File: config.mk
export PLATFORM = ihp-sg13g2
export DESIGN_NAME = key_scanner_flat
export DESIGN_NICKNAME = d
export VERILOG_FILES = /design/src/rtl/key_scanner_pkg.sv /design/src/rtl/key_scanner_if.sv /design/src/rtl/key_scanner_debounce.sv /design/src/rtl/key_scanner.sv /design/src/flat_wrapper.sv
export SDC_FILE = /design/constraint.sdc
export NUM_CORES = 1
export LEC_CHECK = 0
export BUFFER_PORTS_ARGS = -buffer_cell sg13g2_buf_1
export CAP_MARGIN = 20
export CELL_PAD_IN_SITES_DETAIL_PLACEMENT = 1
export CELL_PAD_IN_SITES_GLOBAL_PLACEMENT = 2
export CORE_ASPECT_RATIO = 1.2
export CORE_MARGIN = 20
export CORE_UTILIZATION = 40
export DETAILED_ROUTE_END_ITERATION = 16
export GPL_ROUTABILITY_DRIVEN = 0
export GPL_TIMING_DRIVEN = 0
export PLACE_DENSITY_LB_ADDON = 0.15
export SYNTH_ARGS = -nofsm -noshare
export SYNTH_HDL_FRONTEND = slang
export SYNTH_SLANG_ARGS = --single-unit
File: constraint.sdc
create_clock -name clk -period 1.9 [get_ports clk]
set_input_delay 0.38 -clock clk [delete_from_list [all_inputs] [get_ports clk]]
set_output_delay 0.38 -clock clk [all_outputs]
set_load 0.05 [all_outputs]
File: src/rtl/key_scanner_pkg.sv
// key_scanner_pkg
//   Shared types and constants for the front-panel keypad scanner.
//   - state_e     : scan FSM states (IDLE, SCAN, GAP)
//   - KEY_*       : key indices for the non-digit keys
//   - lsb_index() : lowest-set-bit encoder used to choose which key is reported
package key_scanner_pkg;

  typedef enum logic [1:0] {
    IDLE = 2'd0,
    SCAN = 2'd1,
    GAP  = 2'd2
  } state_e;

  localparam int KEY_ENTER = 10;
  localparam int KEY_CLOCK = 11;
  localparam int KEY_ALARM = 12;

  // Widest key vector the encoder accepts; callers zero-extend into it.
  localparam int MAX_KEYS = 32;

  // Index of the lowest set bit, 0 when no bit is set.
  function automatic int unsigned lsb_index(input logic [MAX_KEYS-1:0] v);
    lsb_index = 0;
    for (int i = MAX_KEYS - 1; i >= 0; i--) begin
      if (v[i]) lsb_index = i;
    end
  endfunction

endpackage

File: src/rtl/key_scanner_if.sv
// key_scanner_if
//   Bundles the keypad scanner's control, key and report signals.
//   master : panel/test side, drives scan_en and keys
//   slave  : scanner side, drives signal, slot_idx, frame_sync, key_valid,
//            key_code and key_held
interface key_scanner_if #(
  parameter int NUM_KEYS = 13
);
  localparam int IDX_W = (NUM_KEYS > 1) ? $clog2(NUM_KEYS) : 1;

  logic                scan_en;
  logic [NUM_KEYS-1:0] keys;
  logic                signal;
  logic [IDX_W-1:0]    slot_idx;
  logic                frame_sync;
  logic                key_valid;
  logic [IDX_W-1:0]    key_code;
  logic [NUM_KEYS-1:0] key_held;

  modport master (
    output scan_en, keys,
    input  signal, slot_idx, frame_sync, key_valid, key_code, key_held
  );

  modport slave (
    input  scan_en, keys,
    output signal, slot_idx, frame_sync, key_valid, key_code, key_held
  );

endinterface

File: src/rtl/key_scanner_debounce.sv
// key_debounce
//   Per-key frame debouncer. On each update strobe the frame sample is
//   compared with the debounced level; DEBOUNCE_SCANS consecutive differing
//   samples flip the level, any agreeing sample restarts the count.
//   Ports:
//     clk, reset   : clock, asynchronous active-high reset
//     upd_i        : one-cycle update strobe (end of frame)
//     shadow_i     : key level captured during the frame
//     level_o      : debounced level
//     level_nxt_o  : level the debouncer will hold after this cycle
module key_debounce #(
  parameter int DEBOUNCE_SCANS = 2
) (
  input  logic clk,
  input  logic reset,
  input  logic upd_i,
  input  logic shadow_i,
  output logic level_o,
  output logic level_nxt_o
);

  localparam int CNT_W = (DEBOUNCE_SCANS > 1) ? $clog2(DEBOUNCE_SCANS) : 1;

  logic [CNT_W-1:0] cnt_q, cnt_d;
  logic             level_q, level_d;

  always_comb begin
    cnt_d   = cnt_q;
    level_d = level_q;
    if (upd_i) begin
      if (shadow_i == level_q) begin
        cnt_d = '0;
      end else if (cnt_q == CNT_W'(DEBOUNCE_SCANS - 1)) begin
        level_d = ~level_q;
        cnt_d   = '0;
      end else begin
        cnt_d = cnt_q + 1'b1;
      end
    end
  end

  always_ff @(posedge clk or posedge reset) begin
    if (reset) begin
      cnt_q   <= '0;
      level_q <= 1'b0;
    end else begin
      cnt_q   <= cnt_d;
      level_q <= level_d;
    end
  end

  assign level_o     = level_q;
  assign level_nxt_o = level_d;

endmodule

File: src/rtl/key_scanner.sv
// key_scanner
//   Front-panel keypad scanner. A free-running slot counter walks NUM_KEYS
//   slots of SLOT_CYCLES cycles followed by FRAME_GAP idle cycles. Each key
//   is driven onto the serial 'signal' line during its slot (minus guard
//   bands), captured into a frame shadow, debounced once per frame, and new
//   presses are reported one per frame, lowest index first.
//   Ports:
//     clk, reset : clock, asynchronous active-high reset
//     bus        : key_scanner_if.slave (scan_en, keys in; signal, slot_idx,
//                  frame_sync, key_valid, key_code, key_held out)
//   Build option:
//     KEY_SCANNER_REPEAT_EN : re-pulse key_valid every REPEAT_FRAMES frames
//                             while the reported key stays the lowest held key.
module key_scanner
  import key_scanner_pkg::*;
#(
  parameter int NUM_KEYS       = 13,
  parameter int SLOT_CYCLES    = 10,
  parameter int GUARD_CYCLES   = 1,
  parameter int FRAME_GAP      = 30,
  parameter int DEBOUNCE_SCANS = 2,
  parameter int REPEAT_FRAMES  = 8
) (
  input  logic         clk,
  input  logic         reset,
  key_scanner_if.slave bus
);

  localparam int IDX_W   = (NUM_KEYS > 1) ? $clog2(NUM_KEYS) : 1;
  localparam int CNT_MAX = (SLOT_CYCLES > FRAME_GAP) ? SLOT_CYCLES : FRAME_GAP;
  localparam int CYC_W   = $clog2(CNT_MAX + 1);
  localparam int ACT_LO  = GUARD_CYCLES;
  localparam int ACT_HI  = SLOT_CYCLES - GUARD_CYCLES - 1;

  if (SLOT_CYCLES <= 2 * GUARD_CYCLES || DEBOUNCE_SCANS < 1 ||
      REPEAT_FRAMES < 1 || NUM_KEYS > MAX_KEYS) begin : g_param_check
    $error("key_scanner: illegal parameter combination");
  end

  state_e              state_q, state_d;
  logic [CYC_W-1:0]    cyc_q, cyc_d;
  logic [IDX_W-1:0]    slot_q, slot_d;
  logic                signal_q, signal_d;
  logic [NUM_KEYS-1:0] shadow_q, shadow_d;
  logic [NUM_KEYS-1:0] reported_q, reported_d;
  logic                key_valid_q, key_valid_d;
  logic [IDX_W-1:0]    key_code_q, key_code_d;

  logic [NUM_KEYS-1:0] held, held_nxt, rep_keep, pending;
  logic                slot_last_cyc, scan_last, gap_last, frame_end;

  assign slot_last_cyc = (cyc_q == CYC_W'(SLOT_CYCLES - 1));
  assign scan_last     = (state_q == SCAN) && slot_last_cyc &&
                         (slot_q == IDX_W'(NUM_KEYS - 1));
  assign gap_last      = (state_q == GAP) && (cyc_q == CYC_W'(FRAME_GAP - 1));
  // Without a gap the frame ends on the last cycle of the last slot.
  assign frame_end     = (FRAME_GAP == 0) ? scan_last : gap_last;

  // Slot/cycle sequencing. cyc_q is reused as the gap counter.
  always_comb begin
    state_d = state_q;
    cyc_d   = cyc_q;
    slot_d  = slot_q;
    unique case (state_q)
      IDLE: begin
        state_d = SCAN;
        cyc_d   = '0;
        slot_d  = '0;
      end
      SCAN: begin
        if (slot_last_cyc) begin
          cyc_d = '0;
          if (slot_q == IDX_W'(NUM_KEYS - 1)) begin
            slot_d  = '0;
            state_d = (FRAME_GAP == 0) ? SCAN : GAP;
          end else begin
            slot_d = slot_q + 1'b1;
          end
        end else begin
          cyc_d = cyc_q + 1'b1;
        end
      end
      GAP: begin
        if (gap_last) begin
          state_d = SCAN;
          cyc_d   = '0;
        end else begin
          cyc_d = cyc_q + 1'b1;
        end
      end
      default: state_d = IDLE;
    endcase
    // Dropping scan_en abandons the partial frame from any state.
    if (!bus.scan_en) begin
      state_d = IDLE;
      cyc_d   = '0;
      slot_d  = '0;
    end
  end

  // 'signal' is registered from the next-cycle position so that it lines up
  // with the cycle count it belongs to.
  always_comb begin
    signal_d = 1'b0;
    if (state_d == SCAN && cyc_d >= CYC_W'(ACT_LO) && cyc_d <= CYC_W'(ACT_HI))
      signal_d = bus.keys[slot_d];
  end

  // Capture each key on the last active cycle of its slot.
  always_comb begin
    shadow_d = shadow_q;
    if (state_q == SCAN && cyc_q == CYC_W'(ACT_HI))
      shadow_d[slot_q] = bus.keys[slot_q];
  end

  // Debouncers see shadow_d so a capture in the frame's final cycle counts.
  for (genvar i = 0; i < NUM_KEYS; i++) begin : g_key
    key_debounce #(
      .DEBOUNCE_SCANS(DEBOUNCE_SCANS)
    ) u_debounce (
      .clk        (clk),
      .reset      (reset),
      .upd_i      (frame_end),
      .shadow_i   (shadow_d[i]),
      .level_o    (held[i]),
      .level_nxt_o(held_nxt[i])
    );
  end

  // Reports are decided against the post-update debounced state so the
  // key_valid register lands on the cycle after frame_sync.
  assign rep_keep = reported_q & held_nxt;
  assign pending  = held_nxt & ~rep_keep;

`ifdef KEY_SCANNER_REPEAT_EN
  localparam int RPT_W = (REPEAT_FRAMES > 1) ? $clog2(REPEAT_FRAMES) : 1;

  logic [NUM_KEYS-1:0][RPT_W-1:0] rpt_q, rpt_d;
  logic [IDX_W-1:0]               rpt_lo;
`endif

  always_comb begin
    reported_d  = rep_keep;
    key_valid_d = 1'b0;
    key_code_d  = key_code_q;
`ifdef KEY_SCANNER_REPEAT_EN
    rpt_d  = rpt_q;
    rpt_lo = IDX_W'(lsb_index(MAX_KEYS'(held_nxt)));
    if (frame_end) begin
      for (int i = 0; i < NUM_KEYS; i++) begin
        if (!rep_keep[i] || rpt_q[i] == RPT_W'(REPEAT_FRAMES - 1))
          rpt_d[i] = '0;
        else
          rpt_d[i] = rpt_q[i] + 1'b1;
      end
    end
`endif
    if (frame_end && |pending) begin
      key_valid_d = 1'b1;
      key_code_d  = IDX_W'(lsb_index(MAX_KEYS'(pending)));
      reported_d  = rep_keep | (NUM_KEYS'(1) << key_code_d);
`ifdef KEY_SCANNER_REPEAT_EN
      rpt_d[key_code_d] = '0;
    end else if (frame_end && rep_keep[rpt_lo] &&
                 rpt_q[rpt_lo] == RPT_W'(REPEAT_FRAMES - 1)) begin
      // A new press has priority; otherwise only the lowest held key repeats.
      key_valid_d = 1'b1;
      key_code_d  = rpt_lo;
`endif
    end
  end

  always_ff @(posedge clk or posedge reset) begin
    if (reset) begin
      state_q     <= IDLE;
      cyc_q       <= '0;
      slot_q      <= '0;
      signal_q    <= 1'b0;
      shadow_q    <= '0;
      reported_q  <= '0;
      key_valid_q <= 1'b0;
      key_code_q  <= '0;
`ifdef KEY_SCANNER_REPEAT_EN
      rpt_q       <= '0;
`endif
    end else begin
      state_q     <= state_d;
      cyc_q       <= cyc_d;
      slot_q      <= slot_d;
      signal_q    <= signal_d;
      shadow_q    <= shadow_d;
      reported_q  <= reported_d;
      key_valid_q <= key_valid_d;
      key_code_q  <= key_code_d;
`ifdef KEY_SCANNER_REPEAT_EN
      rpt_q       <= rpt_d;
`endif
    end
  end

  assign bus.signal     = signal_q;
  assign bus.slot_idx   = slot_q;
  assign bus.frame_sync = frame_end;
  assign bus.key_valid  = key_valid_q;
  assign bus.key_code   = key_code_q;
  assign bus.key_held   = held;

endmodule

File: src/flat_wrapper.sv
// flat-port wrapper written by rule: the top's interface ports become plain ports
module key_scanner_flat import key_scanner_pkg::*;
#(
  parameter int NUM_KEYS       = 13,
  parameter int SLOT_CYCLES    = 10,
  parameter int GUARD_CYCLES   = 1,
  parameter int FRAME_GAP      = 30,
  parameter int DEBOUNCE_SCANS = 2,
  parameter int REPEAT_FRAMES  = 8
)
  (clk, reset, bus_scan_en, bus_keys, bus_signal, bus_slot_idx, bus_frame_sync, bus_key_valid, bus_key_code, bus_key_held);
  key_scanner_if #(.NUM_KEYS(NUM_KEYS)) bus_i ();
  input  logic clk;
  input  logic reset;
  input wire logic [$bits(bus_i.scan_en)-1:0] bus_scan_en;
  input wire logic [$bits(bus_i.keys)-1:0] bus_keys;
  output wire logic [$bits(bus_i.signal)-1:0] bus_signal;
  output wire logic [$bits(bus_i.slot_idx)-1:0] bus_slot_idx;
  output wire logic [$bits(bus_i.frame_sync)-1:0] bus_frame_sync;
  output wire logic [$bits(bus_i.key_valid)-1:0] bus_key_valid;
  output wire logic [$bits(bus_i.key_code)-1:0] bus_key_code;
  output wire logic [$bits(bus_i.key_held)-1:0] bus_key_held;
  assign bus_i.scan_en = bus_scan_en;
  assign bus_i.keys = bus_keys;
  assign bus_signal = bus_i.signal;
  assign bus_slot_idx = bus_i.slot_idx;
  assign bus_frame_sync = bus_i.frame_sync;
  assign bus_key_valid = bus_i.key_valid;
  assign bus_key_code = bus_i.key_code;
  assign bus_key_held = bus_i.key_held;
  key_scanner #(.NUM_KEYS(NUM_KEYS), .SLOT_CYCLES(SLOT_CYCLES), .GUARD_CYCLES(GUARD_CYCLES), .FRAME_GAP(FRAME_GAP), .DEBOUNCE_SCANS(DEBOUNCE_SCANS), .REPEAT_FRAMES(REPEAT_FRAMES)) u_core (.clk(clk), .reset(reset), .bus(bus_i));
endmodule
## Yosys cells after proc, flatten, opt, wreduce, memory -nomap -nowiden

Cells that the tools add are included.

- Flip-flop bits (word level): 69
- Bits of input ports: 16
- Output and inout bits: 24
- Logic and storage cells: 203

- Add/subtract/negate cells: 15
- Magnitude comparators: 5
- Eq/ne operators: 20
- Shift-type cells: 1
- Mux-type cells: 103
- Bitwise gates (word level): 17
- Reductions and logical operators: 8

Operator list:

| cell | number |
|---|---|
| 2-to-1 mux 1 bit | 70 |
| 2-to-1 mux 4 bit | 17 |
| AND 13 bit | 2 |
| 2-to-1 mux 13 bit | 2 |
| 2-to-1 mux 5 bit | 3 |
| case mux 5 bit (3 select lines) | 1 |
| adder 1 bit, second input constant | 13 |
| bitwise mux 13 bit | 1 |
| == test 1 bit | 13 |
| inverter 1 bit | 13 |
| inverter 13 bit | 1 |
| OR 13 bit | 1 |
| OR reduction 13 bit | 1 |
| left shift 1 x 4 -> 13 bit, first input constant | 1 |
| == test 5 x 4 -> 1 bit, second input constant | 2 |
| < comparator 4 x 5 -> 1 bit, second input constant | 2 |
| binary-select mux 1 bit (select 4 bit) | 2 |
| 2-to-1 mux 2 bit | 4 |
| case mux 4 bit (2 select lines) | 1 |
| logical AND 1 bit | 6 |
| case mux 2 bit (3 select lines) | 1 |
| adder 5 x 1 -> 5 bit, second input constant | 1 |
| == test 5 bit, second input constant | 1 |
| greater-or-equal comparator 5 x 1 -> 1 bit, second input constant | 1 |
| other kinds (8) | 9 |

## Logic depth before layout (Yosys ltp)

Gate-level depths: netlist of run 1.

- Word-level depth: 29
- Depth in mapped cells: 13
- Depth with buffers taken out: 9

## Cells and area by module

From an unflattened synthesis of run 1, not the netlist that was laid out.

- Cells, all modules: 397
- Area, all modules: 6836.4 um^2

Modules (own cells, without submodules):

| module | times used | cells an instance | area each (um^2) | seq. area each (um^2) |
|---|---|---|---|---|
| key_scanner | 1 | 280 | 4572.1 | 2106.5 |
| key_debounce | 13 | 9 | 174.2 | 98.0 |

## Worst setup path after synthesis of run 1

No wires, ideal clock.

- Path kind: register -> register
- Start: register u_core.state_q[0]
- End: register u_core.key_code_q[0] (netlist: u_core.bus.key_code[0])
- Setup time: 0.123 ns
- Arrival: 1.569 ns
- Required time: 1.777 ns
- Slack: 0.208 ns
- Cell stages (with the launch flop): 11
- Path buffers: 2
- Clock period less this slack: 1.692 ns
- Cells stage by stage: dfrbpq_1 > buf_4 > nand2b_2 > buf_4 > nor4_1 > mux2_1 > a21o_1 > nor2_2 > nand2b_2 > o21ai_1 > mux2_1

- Cells in the longest elaborated chain, start to end: 22
- Elaborated cells on any way between the ends: 62
- Classes of those cells: eq/ne: 15; mux: 40; bitwise: 3; reduce/logical: 4

Ends and longest elaborated chain:

| item | line | source |
|---|---|---|
| start, declared | key_scanner.sv:40 | `state_e state_q, state_d;` |
| start signal, assigned | key_scanner.sv:187 | `state_q <= state_d;` |
| == test 2 x 1 -> 1 bit | n/a |  |
| logical AND 1 bit | key_scanner.sv:112 | `if (state_q == SCAN && cyc_q == CYC_W'(ACT_HI))` |
| 2-to-1 mux 13 bit | key_scanner.sv:112 |  |
| == test 1 bit | key_scanner_debounce.sv:31 | `if (shadow_i == level_q) begin` |
| 2-to-1 mux 1 bit | key_scanner_debounce.sv:31 |  |
| 2-to-1 mux 1 bit | key_scanner_debounce.sv:30 | `if (upd_i) begin` |
| AND 13 bit | key_scanner.sv:132 | `assign rep_keep = reported_q & held_nxt;` |
| inverter 13 bit | key_scanner.sv:133 | `assign pending = held_nxt & ~rep_keep;` |
| AND 13 bit | key_scanner.sv:133 |  |
| 2-to-1 mux 4 bit (12 in series) | key_scanner_pkg.sv:25 | `if (v[i]) lsb_index = i;` |
| 2-to-1 mux 4 bit | key_scanner.sv:158 | `if (frame_end && \|pending) begin` |
| end signal, assigned | key_scanner.sv:194 | `key_code_q <= key_code_d;` |
| end, declared | key_scanner.sv:47 | `logic [IDX_W-1:0] key_code_q, key_code_d;` |

Parallel ways exist; a longest one is shown, timed or not. The select of a mux whose other input is x is not followed.
A chain may end at the register's enable or synchronous reset.

## Worst setup path in the final report of run 1

- Start: register u_core.cyc_q[1]
- End: register u_core.reported_q[6]

- Elaborated cells on any way between the ends: 66
- Classes of those cells: eq/ne: 15; shift: 1; mux: 42; bitwise: 4; reduce/logical: 4

RTL lines:

| item | line | source |
|---|---|---|
| start, declared | key_scanner.sv:41 | `logic [CYC_W-1:0] cyc_q, cyc_d;` |
| start signal, assigned | key_scanner.sv:188 | `cyc_q <= cyc_d;` |
| == test 5 x 4 -> 1 bit | key_scanner.sv:112 |  |
| logical AND 1 bit | key_scanner.sv:112 |  |
| 2-to-1 mux 13 bit | key_scanner.sv:112 |  |
| == test 1 bit | key_scanner_debounce.sv:31 |  |
| 2-to-1 mux 1 bit | key_scanner_debounce.sv:31 |  |
| 2-to-1 mux 1 bit * | key_scanner_debounce.sv:30 |  |
| named net u_core.g_key[9].u_debounce.level_nxt_o | key_scanner_debounce.sv:19 | `output logic level_nxt_o` |
| AND 13 bit | key_scanner.sv:132 |  |
| inverter 13 bit | key_scanner.sv:133 |  |
| AND 13 bit * | key_scanner.sv:133 |  |
| 2-to-1 mux 4 bit (10 in series) | key_scanner_pkg.sv:25 |  |
| 2-to-1 mux 4 bit | key_scanner.sv:158 |  |
| left shift 1 x 4 -> 13 bit | key_scanner.sv:161 | `reported_d = rep_keep \| (NUM_KEYS'(1) << key_code_d);` |
| OR 13 bit | key_scanner.sv:161 |  |
| 2-to-1 mux 13 bit * | key_scanner.sv:158 |  |
| named net u_core.reported_d[6] | key_scanner.sv:45 | `logic [NUM_KEYS-1:0] reported_q, reported_d;` |
| end signal, assigned | key_scanner.sv:192 | `reported_q <= reported_d;` |
| end, declared | key_scanner.sv:45 |  |

Mark *: on every way through the listed nets, which the timed path passes. The rest lies on a longest branch. The select of a mux whose other input is x is not followed.

==> key figures, run 1 <==
Clocking
  – Clock slew at reported path FFs: 0.03 ns
  – Clock tree buffer depth: 2
  – Root buf cell: buf_8
  – H-tree depth: 4
  – CTS Buf Count: 17
  – Clk sink count: 69
  – Clock latency on the worst-skew pair: 0.29 ns
  – CTS tree: done

Logic synthesis
  – Post-synthesis simple-gate area fraction: 23.7%
  – Synth Warn #: 1
  – Post-synth top cells: dfrbpq_1 (69), inv_1 (43), o21ai_1 (40)
  – Multiplexer area fraction after synthesis: 10.4%
  – Gate Count Post-Synth: 470
  – Leading area contributor after synthesis: dfrbpq_1
  – Synth Flop Type: dfrbpq_1
  – Post-Syn Nets: 486
  – Mean post-synth cell area: 16.1 sq um
  – Synthesis-stage register bit count: 69
  – Most common cell in the synthesized netlist: dfrbpq_1
  – Sequential area share after synthesis: 44.5%
  – Largest family of logic cells by synthesized area: simple AND/OR/NAND/NOR gates
  – XOR/XNOR share of the synthesized area: 2.68%
  – Top area cells in the synthesized netlist: dfrbpq_1 (45%), mux2_1 (8.8%), o21ai_1 (4.8%)
  – Cell area after synthesis: 0.00759 sq mm
  – Synth unique cells: 37
  – Compound-Gate Fraction of Synth Area: 10.6%
  – Synth top area share: 44.5%

Global routing
  – First-pass GRT wire length: 28700 microns
  – Residual overflow from global routing: 0
  – Initial antenna violation count: 0
  – Largest net degree at the start of global routing: 17
  – Total global-route track usage: 8.22%
  – Number of global-route vias before repair: 3930

Critical path
  – R2R setup slack: 0.06 ns
  – CP required: 2.07 ns
  – CP peak stage delay: 0.23 ns
  – Crit start category: register
  – CP most frequent cell: o21ai_1
  – CP max FO: 6
  – Setup Crit Path Kind: reg2reg
  – Crit end category: register
  – Worst R2R End: u_core.reported_q[6]
  – Worst EP arrival: 2.00 ns
  – Reg2Reg Depth: 11
  – Slowest CP cell: mux2_1
  – WP buf/inv: 3
  – Critical-path cell list: nand2b_2 -> buf_8 -> buf_1 -> nor4_2 -> mux2_1 -> a221oi_1 -> o21ai_1 -> nand2_1 -> nand4_1 -> buf_2 -> o21ai_1
  – Worst flop-to-flop path startpoint: u_core.cyc_q[1]
  – Top delay family on crit path: simple AND/OR/NAND/NOR gates

Timing
  – Setup TNS: 0 ns
  – RSZ-0062 raised after global routing: true
  – Final Setup Violations: 0
  – Post-Route Skew: 0.00515 ns
  – Worst-Margin Slew: 0.269 ns
  – Max Slew Vio Count: 0
  – Minimum clock period: 1.84 ns
  – Max Freq: 545 MHz
  – Worst Setup Slack, final: 0.0640 ns
  – Period utilization: 96.6%
  – Max-fanout violation count: 1
  – Slew HR: 89.3%
  – Final Hold Fails: 0

Power and ir drop
  – Pwr Total: 3880 uW
  – VDD IR max: 7.72 mV
  – LEAKAGE: 0.573 uW
  – Pwr dens: 412 mW/mm^2

Job
  – Max Cap Violations: 0

Final layout
  – Area of the multi-input gates: 0.00365 sq mm
  – Final #Nets: 614
  – Area growth syn-to-layout: 24.2%
  – Number of fill cells: 1244
  – Register area: 0.00338 sq mm
  – Post-route cell area: 0.00943 sq mm
  – Share of layout cells above drive strength 1: 13.8%
  – Diode count: 0

Place
  – DP Area: 0.00805 sq mm
  – Number of port buffers: 38
  – Pre-CTS setup slack: -0.419 ns
  – DP HPWL: 14400 microns

Floorplan
  – Die height: 191 microns
  – Core Rows: 39
  – Total die area: 0.0316 sq mm
  – Num tapcells: 0
  – Initial core utilization: 41.1%
  – Core area: 0.0185 sq mm
  – Die outline width: 166 microns
  – Ports: 40

Route
  – Final wirelength: 19000 microns
  – Vias per cell: 6.15
  – Initial DRC count: 185
  – Drt pass-1 iters: 4
  – Routed length per instance: 31.4 microns
  – Drt drc: 0
  – Routed Antenna Nets: 0
  – Via count: 3735

Hold path
  – WHS Endpoint: u_core.reported_q[9]
  – Hold Crit Start: u_core.reported_q[9]
  – Hold depth: 2
  – Worst min path class: reg2reg

Run status
  – Failing checks: fanout limit
  – Status: complete, but fails checks
area by class of cell:
type | count | share of cell area, %
Clock buffer | 17 | 7.95
Sequential cell | 69 | 35.9
Timing Repair Buffer | 114 | 10.7
Inverter | 43 | 2.54
Multi-Input combinational cell | 320 | 38.7
Clock inverter | 11 | 0.635
Buffer | 33 | 3.60
layer usage:
metal   GRT usage [%]  routed length [microns]
Metal2           22.4                    11000
Metal4          0.115                      444
Metal3           11.8                     7640
Metal5              0                        0
per-stage QoR:
step / hold slack (ns) / utilization (%) / instances
2_1_floorplan: 0.263 / - / 470
3_3_place_gp: 0.277 / 42.6 / 508
3_5_place_dp: 0.278 / 43.6 / 533
4_1_cts: 0.286 / 49.1 / 575
5_1_grt: 0.298 / 51.1 / 607
6_report: 0.285 / 51.1 / 607
worst max-delay path by stage:
stage	startpoint	endpoint	slack [ns]	cells after the start
final	u_core.cyc_q[1]	u_core.reported_q[6]	0.06	11
after global routing	u_core.cyc_q[1]	u_core.reported_q[6]	-0.06	11
after CTS	u_core.state_q[0]	u_core.bus.key_code[0]	-0.006	12
after detailed placement	u_core.cyc_q[1]	bus_frame_sync	-0.42	11
after global placement	reset	u_core.g_key[1].u_debounce.cnt_q	-0.53	2
after floorplan	reset	u_core.bus.key_code[0]	0.11	1
state kept, by name (all words and copies together), names as in the netlist:
| signal | flops |
|---|---|
| u_core.bus.key_code | 4 |
| u_core.bus.key_valid | 1 |
| u_core.bus.signal | 1 |
| u_core.bus.slot_idx | 4 |
| u_core.cyc_q | 5 |
| u_core.g_key.u_debounce.cnt_q | 13 |
| u_core.g_key.u_debounce.level_o | 13 |
| u_core.reported_q | 13 |
| u_core.shadow_q | 13 |
| u_core.state_q | 2 |
where the power goes:
| part | internal, uW | switching (uW) | total, uW |
|---|---|---|---|
| clock network | 1280 | 554 | 1830 |
| registers | 1950 | 6.66 | 1950 |
| logic | 36.7 | 64.7 | 101 |
| total | 3260 | 625 | 3880 |
cell usage in the layout (no fill, tap or decap), types with 10 or more instances in the layout:
cell / Yosys / final
a21oi_1: 17 / 16
xor2_1: 10 / 10
buf_2: 3 / 13
nor2_1: 17 / 14
o21ai_1: 40 / 40
nand2_1: 34 / 34
inv_1: 43 / 53
mux2_1: 37 / 35
nor4_2: 10 / 11
nor2b_1: 20 / 18
buf_16: 1 / 19
nand2b_1: 23 / 22
dfrbpq_1: 69 / 67
nand3_1: 22 / 22
buf_1: 28 / 120
and2_1: 17 / 17
logic make-up after synthesis:
logic type / Yosys count
xor+xnor: 14
buf+inv: 81
simple gates: 184
compound gates: 80
flops: 69
mux: 42
what timing repair did:
item / in CTS / in global routing
setup buffers: 16 / 35
resized for setup: 22 / 28
hold buffers: 0 / 0
endpoints found under the setup margin: 31 / 28
pin swaps: 12 / 21
tightest hold or removal path: stages, from the launching register on:
cell and delay (ns):
dfrbpq_1 0.17, nand2_1 0.04, o21ai_1 0.04
Power figures use the tool's default switching activity.
==> run 2, diff against run 1 <==
- CORE_ASPECT_RATIO: 1.2 -> unset
==> key figures, run 2 (synthesis gave the netlist of run 1 again) <==
Timing
  – Post-Route Skew: 0.00640 ns (was 0.00515 ns)
  – Slew HR: 89.5% (was 89.3%)
  – Worst Setup Slack, final: -0.0226 ns (was 0.0640 ns)
  – RSZ-0062 raised after global routing: true (unchanged)
  – Max-fanout violation count: 1 (unchanged)
  – Period utilization: 101% (was 96.6%)
  – Final Setup Violations: 3 (was 0)
  – Max Slew Vio Count: 0 (unchanged)
  – Setup TNS: -0.0453 ns (was 0 ns)
  – Final Hold Fails: 0 (unchanged)
  – Minimum clock period: 1.92 ns (was 1.84 ns)
  – Max Freq: 520 MHz (was 545 MHz)
  – Worst-Margin Slew: 0.263 ns (was 0.269 ns)

Critical path
  – CP max FO: 8 (was 6)
  – Reg2Reg Depth: 12 (was 11)
  – Top delay family on crit path: simple AND/OR/NAND/NOR gates (unchanged)
  – Setup Crit Path Kind: reg2reg (unchanged)
  – Worst flop-to-flop path startpoint: u_core.cyc_q[4] (was u_core.cyc_q[1])
  – Worst EP arrival: 2.13 ns (was 2.00 ns)
  – Critical-path cell list: buf_8 -> nand3_1 -> buf_4 -> buf_16 -> nor4_2 -> mux2_1 -> o21ai_1 -> a221oi_1 -> or2_1 -> buf_1 -> or3_1 -> o21ai_1 (was nand2b_2 -> buf_8 -> buf_1 -> nor4_2 -> mux2_1 -> a221oi_1 -> o21ai_1 -> nand2_1 -> nand4_1 -> buf_2 -> o21ai_1)
  – Worst R2R End: u_core.reported_q[11] (was u_core.reported_q[6])
  – CP peak stage delay: 0.22 ns (was 0.23 ns)
  – WP buf/inv: 4 (was 3)
  – Crit start category: register (unchanged)
  – CP most frequent cell: o21ai_1 (unchanged)
  – CP required: 2.10 ns (was 2.07 ns)
  – Critical path depth: 12 (was 11)
  – Slowest CP cell: mux2_1 (unchanged)
  – R2R setup slack: -0.02 ns (was 0.06 ns)
  – Worst setup path endpoint: u_core.reported_q[11] (was u_core.reported_q[6])
  – CP Launch Point: u_core.cyc_q[4] (was u_core.cyc_q[1])
  – Crit end category: register (unchanged)

Final layout
  – Number of fill cells: 1239 (was 1244)
  – Diode count: 0 (unchanged)
  – Area growth syn-to-layout: 22.9% (was 24.2%)
  – Commonest cells after routing, fill and taps aside: buf_1 (129), dfrbpq_1 (67), inv_1 (52), o21ai_1 (40), mux2_1 (35) (was buf_1 (120), dfrbpq_1 (67), inv_1 (53), o21ai_1 (40), mux2_1 (35))
  – Final #Nets: 626 (was 614)
  – Commonest non-fill, non-tap cell in the layout: buf_1 (unchanged)
  – Share of layout cells above drive strength 1: 14.1% (was 13.8%)

Floorplan
  – Core area: 0.0182 sq mm (was 0.0185 sq mm)
  – Total die area: 0.0316 sq mm (about the same)
  – Num tapcells: 0 (unchanged)
  – Initial core utilization: 41.8% (was 41.1%)
  – Die height: 178 microns (was 191 microns)
  – Core Rows: 35 (was 39)
  – Ports: 40 (unchanged)
  – Die outline width: 178 microns (was 166 microns)

Clocking
  – CTS Hold Buffers Added: 0 (unchanged)
  – Clock latency on the worst-skew pair: 0.33 ns (was 0.29 ns)
  – Root buf cell: buf_4 (was buf_8)
  – Clock slew at reported path FFs: 0.04 ns (was 0.03 ns)
  – CTS Buf Count: 17 (unchanged)
  – Clk sink count: 69 (unchanged)
  – Clock tree buffer depth: 2 (unchanged)
  – CTS tree: done (unchanged)
  – H-tree depth: 4 (unchanged)

Run status
  – Failing checks: fanout limit, setup timing (was fanout limit)
  – Status: complete, but fails checks (unchanged)

Route
  – Routed Antenna Nets: 0 (unchanged)
  – Final wirelength: 19100 microns (was 19000 microns)
  – Vias per cell: 6.06 (was 6.15)
  – Initial DRC count: 156 (was 185)
  – Routed length per instance: 30.8 microns (was 31.4 microns)
  – Via count: 3752 (was 3735)
  – Drt drc: 0 (unchanged)
  – Drt pass-1 iters: 4 (unchanged)

Global routing
  – First-pass GRT wire length: 28200 microns (was 28700 microns)
  – Initial antenna violation count: 0 (unchanged)
  – Largest net degree at the start of global routing: 17 (unchanged)
  – Number of global-route vias before repair: 3880 (was 3930)
  – Total global-route track usage: 8.15% (was 8.22%)
  – Residual overflow from global routing: 0 (unchanged)

Power and ir drop
  – VDD IR max: 3.05 mV (was 7.72 mV)
  – Pwr dens: 339 mW/mm^2 (was 412 mW/mm^2)
  – Pwr Total: 3160 uW (was 3880 uW)
  – LEAKAGE: 0.548 uW (was 0.573 uW)

Job
  – Max Cap Violations: 0 (unchanged)

Place
  – Number of port buffers: 38 (unchanged)
  – Pre-CTS setup slack: -0.434 ns (was -0.419 ns)
  – DP HPWL: 14200 microns (was 14400 microns)

Hold path
  – Worst min path class: reg2reg (unchanged)
run 2: changes by cell type in the layout (fill, tap and decap cells not counted), sizes merged:
cell / previous run / this run
buf: 164 / 176
run 2: worst min-delay path, cell delays in order (launching register included):
cell and delay, ns:
dfrbpq_1 0.18, a21oi_1 0.05, a21oi_1 0.03
run 2: where the power goes:
group	switching [uW]	internal [uW]
Clock	456	652
Combinational	65.7	39.5
Sequential	6.11	1940
Total	528	2630
run 2: worst min path at each step:
stage                           start                endpoint  slack, ns  depth (start not counted)
2_1_floorplan    u_core.reported_q[9]    u_core.reported_q[9]       0.26                          2
3_3_place_gp   u_core.bus.key_code[3]  u_core.bus.key_code[3]       0.27                          2
3_5_place_dp     u_core.reported_q[9]    u_core.reported_q[9]       0.28                          2
4_1_cts                   bus_scan_en         u_core.cyc_q[0]       0.27                          3
5_1_grt                   bus_keys[1]      u_core.shadow_q[1]       0.27                          2
6_report       u_core.bus.key_code[3]  u_core.bus.key_code[3]       0.29                          2
run 2: per-stage QoR:
| step | cells | instance area, sq um | utilization [%] | hold slack, ns |
|---|---|---|---|---|
| floorplan | 470 | 7590 | - | 0.263 |
| global placement | 508 | 7870 | 43.3 | 0.274 |
| detailed placement | 532 | 8040 | 44.3 | 0.277 |
| CTS | 580 | 8790 | 48.4 | 0.273 |
| global route | 619 | 9320 | 51.3 | 0.269 |
| finish | 619 | 9320 | 51.3 | 0.288 |
run 2: area by class of cell:
cell class / count / area, sq um / area share [%]
Inverter: 43 / 241 / 2.59
Clock buffer: 17 / 392 / 4.20
Sequential cell: 69 / 3380 / 36.3
Multi-Input combinational cell: 320 / 3660 / 39.2
Clock inverter: 11 / 59.9 / 0.642
Timing Repair Buffer: 124 / 1180 / 12.7
Buffer: 35 / 410 / 4.40
run 2: routing by layer:
layer   up-vias  wire, microns  track usage [%]
Metal2     1758          10300             20.0
Metal1     1936              -                -
Metal3       58           8470             13.3
Metal5        -              0                0
Metal4        0            312                0
run 2: what timing repair did:
action	in CTS	in global routing
gates cloned	0	0
setup buffers	22	41
gates resized for setup	28	29
setup endpoints to repair	29	20
pin swaps	15	26
==> run 3, diff against run 2 <==
- PLACE_DENSITY: unset -> 0.78
- PLACE_DENSITY_LB_ADDON: 0.15 -> unset
==> key figures, run 3 (synthesis gave the netlist of run 1 again) <==
Critical path
  – Worst EP arrival: 2.05 ns (was 2.13 ns)
  – Worst flop-to-flop path startpoint: u_core.cyc_q[4] (unchanged)
  – CP max FO: 8 (unchanged)
  – Crit start category: register (unchanged)
  – CP required: 2.10 ns (about the same)
  – CP Launch Point: u_core.cyc_q[4] (unchanged)
  – Setup Crit Path Kind: reg2reg (unchanged)
  – Crit end category: register (unchanged)

Place
  – Number of port buffers: 38 (unchanged)
  – DP HPWL: 14000 microns (was 14200 microns)
  – Pre-CTS setup slack: -0.377 ns (was -0.434 ns)

Route
  – Via count: 3816 (was 3752)
  – Drt drc: 0 (unchanged)
  – Drt pass-1 iters: 4 (unchanged)
  – Vias per cell: 6.17 (was 6.06)
  – Routed Antenna Nets: 0 (unchanged)
  – Routed length per instance: 30.7 microns (was 30.8 microns)
  – WL Metal2: 10000 microns (was 10300 microns)
  – Final wirelength: 19000 microns (was 19100 microns)
  – Metal4 routed WL: 429 microns (was 312 microns)
  – Initial DRC count: 247 (was 156)
  – Metal3 wire length: 8520 microns (was 8470 microns)

Timing
  – Post-Route Skew: 0.00321 ns (was 0.00640 ns)
  – Worst Setup Slack, final: 0.0478 ns (was -0.0226 ns)
  – Minimum clock period: 1.85 ns (was 1.92 ns)
  – Max Freq: 540 MHz (was 520 MHz)
  – Final Setup Violations: 0 (was 3)
  – Max Slew Vio Count: 0 (unchanged)
  – Slew HR: 88.8% (was 89.5%)
  – Worst-Margin Slew: 0.280 ns (was 0.263 ns)
  – Max-fanout violation count: 1 (unchanged)
  – Period utilization: 97.5% (was 101%)
  – RSZ-0062 raised after global routing: true (unchanged)
  – Hold_ws: 0.282 ns (was 0.288 ns)
  – Final Hold Fails: 0 (unchanged)

Floorplan
  – Core Rows: 35 (unchanged)
  – Total die area: 0.0316 sq mm (unchanged)
  – Die height: 178 microns (unchanged)
  – Ports: 40 (unchanged)
  – Num tapcells: 0 (unchanged)
  – Die outline width: 178 microns (unchanged)
  – Core area: 0.0182 sq mm (unchanged)
  – Initial core utilization: 41.8% (unchanged)

Clocking
  – CTS Buf Count: 17 (unchanged)
  – Root buf cell: buf_4 (unchanged)
  – Clk sink count: 69 (unchanged)
  – Clock slew at reported path FFs: 0.03 ns (was 0.04 ns)
  – CTS tree: done (unchanged)
  – Clock latency on the worst-skew pair: 0.34 ns (was 0.33 ns)
  – CTS Hold Buffers Added: 0 (unchanged)
  – H-tree depth: 4 (unchanged)
  – Clock tree buffer depth: 2 (unchanged)

Global routing
  – Initial antenna violation count: 0 (unchanged)
  – Number of global-route vias before repair: 3954 (was 3880)
  – First-pass GRT wire length: 27700 microns (was 28200 microns)
  – Total global-route track usage: 7.98% (was 8.15%)
  – Largest net degree at the start of global routing: 17 (unchanged)
  – Residual overflow from global routing: 0 (unchanged)

Power and ir drop
  – Combinational share of power: 3.1% (was 3.3%)
  – Clock Power Share: 34.9% (was 35.0%)
  – LEAKAGE: 0.546 uW (was 0.548 uW)
  – Switching share of power: 16.5% (was 16.7%)
  – Sequential Power Share: 61.9% (was 61.6%)
  – P_int: 2630 uW (about the same)
  – Switching power total: 519 uW (was 528 uW)
  – Pwr dens: 341 mW/mm^2 (was 339 mW/mm^2)
  – VDD IR max: 5.65 mV (was 3.05 mV)

Hold path
  – Worst min path class: reg2reg (unchanged)
  – Hold Crit Start: u_core.bus.key_code[3] (unchanged)

Final layout
  – Final #Nets: 625 (was 626)
  – Final Util: 50.9% (was 51.3%)
  – Commonest non-fill, non-tap cell in the layout: buf_1 (unchanged)
  – Number of fill cells: 1269 (was 1239)
  – Diode count: 0 (unchanged)
  – Commonest cells after routing, fill and taps aside: buf_1 (131), dfrbpq_1 (65), inv_1 (53), o21ai_1 (40), mux2_1 (36) (was buf_1 (129), dfrbpq_1 (67), inv_1 (52), o21ai_1 (40), mux2_1 (35))
  – Share of layout cells above drive strength 1: 13.8% (was 14.1%)
  – Area growth syn-to-layout: 21.7% (was 22.9%)

Job
  – Max Cap Violations: 0 (unchanged)

Run status
  – Status: complete, but fails checks (unchanged)
  – Failing checks: fanout limit (was fanout limit, setup timing)
## run 3: cell count changes in the layout (fill, tap and decap cells not counted), sizes merged
cell  change
buf       -1
## run 3: power groups by stage
stage	combinational, uW	sequential [uW]	clock [uW]
after floorplan	60.2	1970	0
after global placement	90.2	1970	0
after detailed placement	101	1970	0
after CTS	102	1950	1130
after global routing	109	1950	1190
final	98.2	1950	1100
## run 3: layout make-up
cell class	count	area (sq um)	area share [%]
inverter	43	240	2.59
multi-input combinational	320	3650	39.6
clock buffer	17	392	4.24
sequential	69	3390	36.7
timing repair buffer	125	1130	12.3
clock inverter	11	59.9	0.648
buffer	33	372	4.03
## run 3: path summary, 6_finish.rpt
kind | cells past startpoint | slack [ns] | endpoint
worst max register to register | 13 | 0.05 | u_core.reported_q[6]
worst min register to register | 2 | 0.28 | u_core.bus.key_code[3]
max in group asynchronous | 6 | 0.68 | u_core.g_key[3].u_debounce.level_o
min in group asynchronous | 3 | 0.50 | u_core.shadow_q[5]
worst min-delay path | 2 | 0.28 | u_core.bus.key_code[3]
worst max-delay path | 13 | 0.05 | u_core.reported_q[6]
## run 3: what timing repair did
| item | 4_1_cts | 5_1_grt |
|---|---|---|
| setup endpoints to repair | 26 | 21 |
| resized for setup | 28 | 25 |
| pin swaps | 13 | 18 |
| setup buffers | 15 | 49 |
| endpoints found under the hold margin | 0 | 0 |
## run 3: worst max-delay path, stage by stage, from the launching register on
cell,delay [ns]
dfrbpq_2,0.19
buf_8,0.07
nand3_1,0.09
buf_4,0.12
buf_16,0.08
nor4_2,0.19
mux2_2,0.24
buf_1,0.07
buf_1,0.08
buf_1,0.08
and2_1,0.11
nand2_1,0.07
nand4_1,0.19
o21ai_1,0.12
## run 3: layer usage
layer,up-vias,global-route usage (%),part of all wire (%)
Metal5,-,0,0
Metal1,1933,-,-
Metal4,0,0,2.3
Metal2,1823,19.5,53
Metal3,60,13.1,45
## run 3: through the flow
stage          power, uW  TNS, ns  area [sq um]  cells
2_1_floorplan       2030        0          7590    470
3_3_place_gp        2060   -31.21          7870    508
3_5_place_dp        2070    -3.07          8050    533
4_1_cts             3180        0          8760    575
5_1_grt             3250   -0.570          9240    618
6_report            3150        0          9240    618
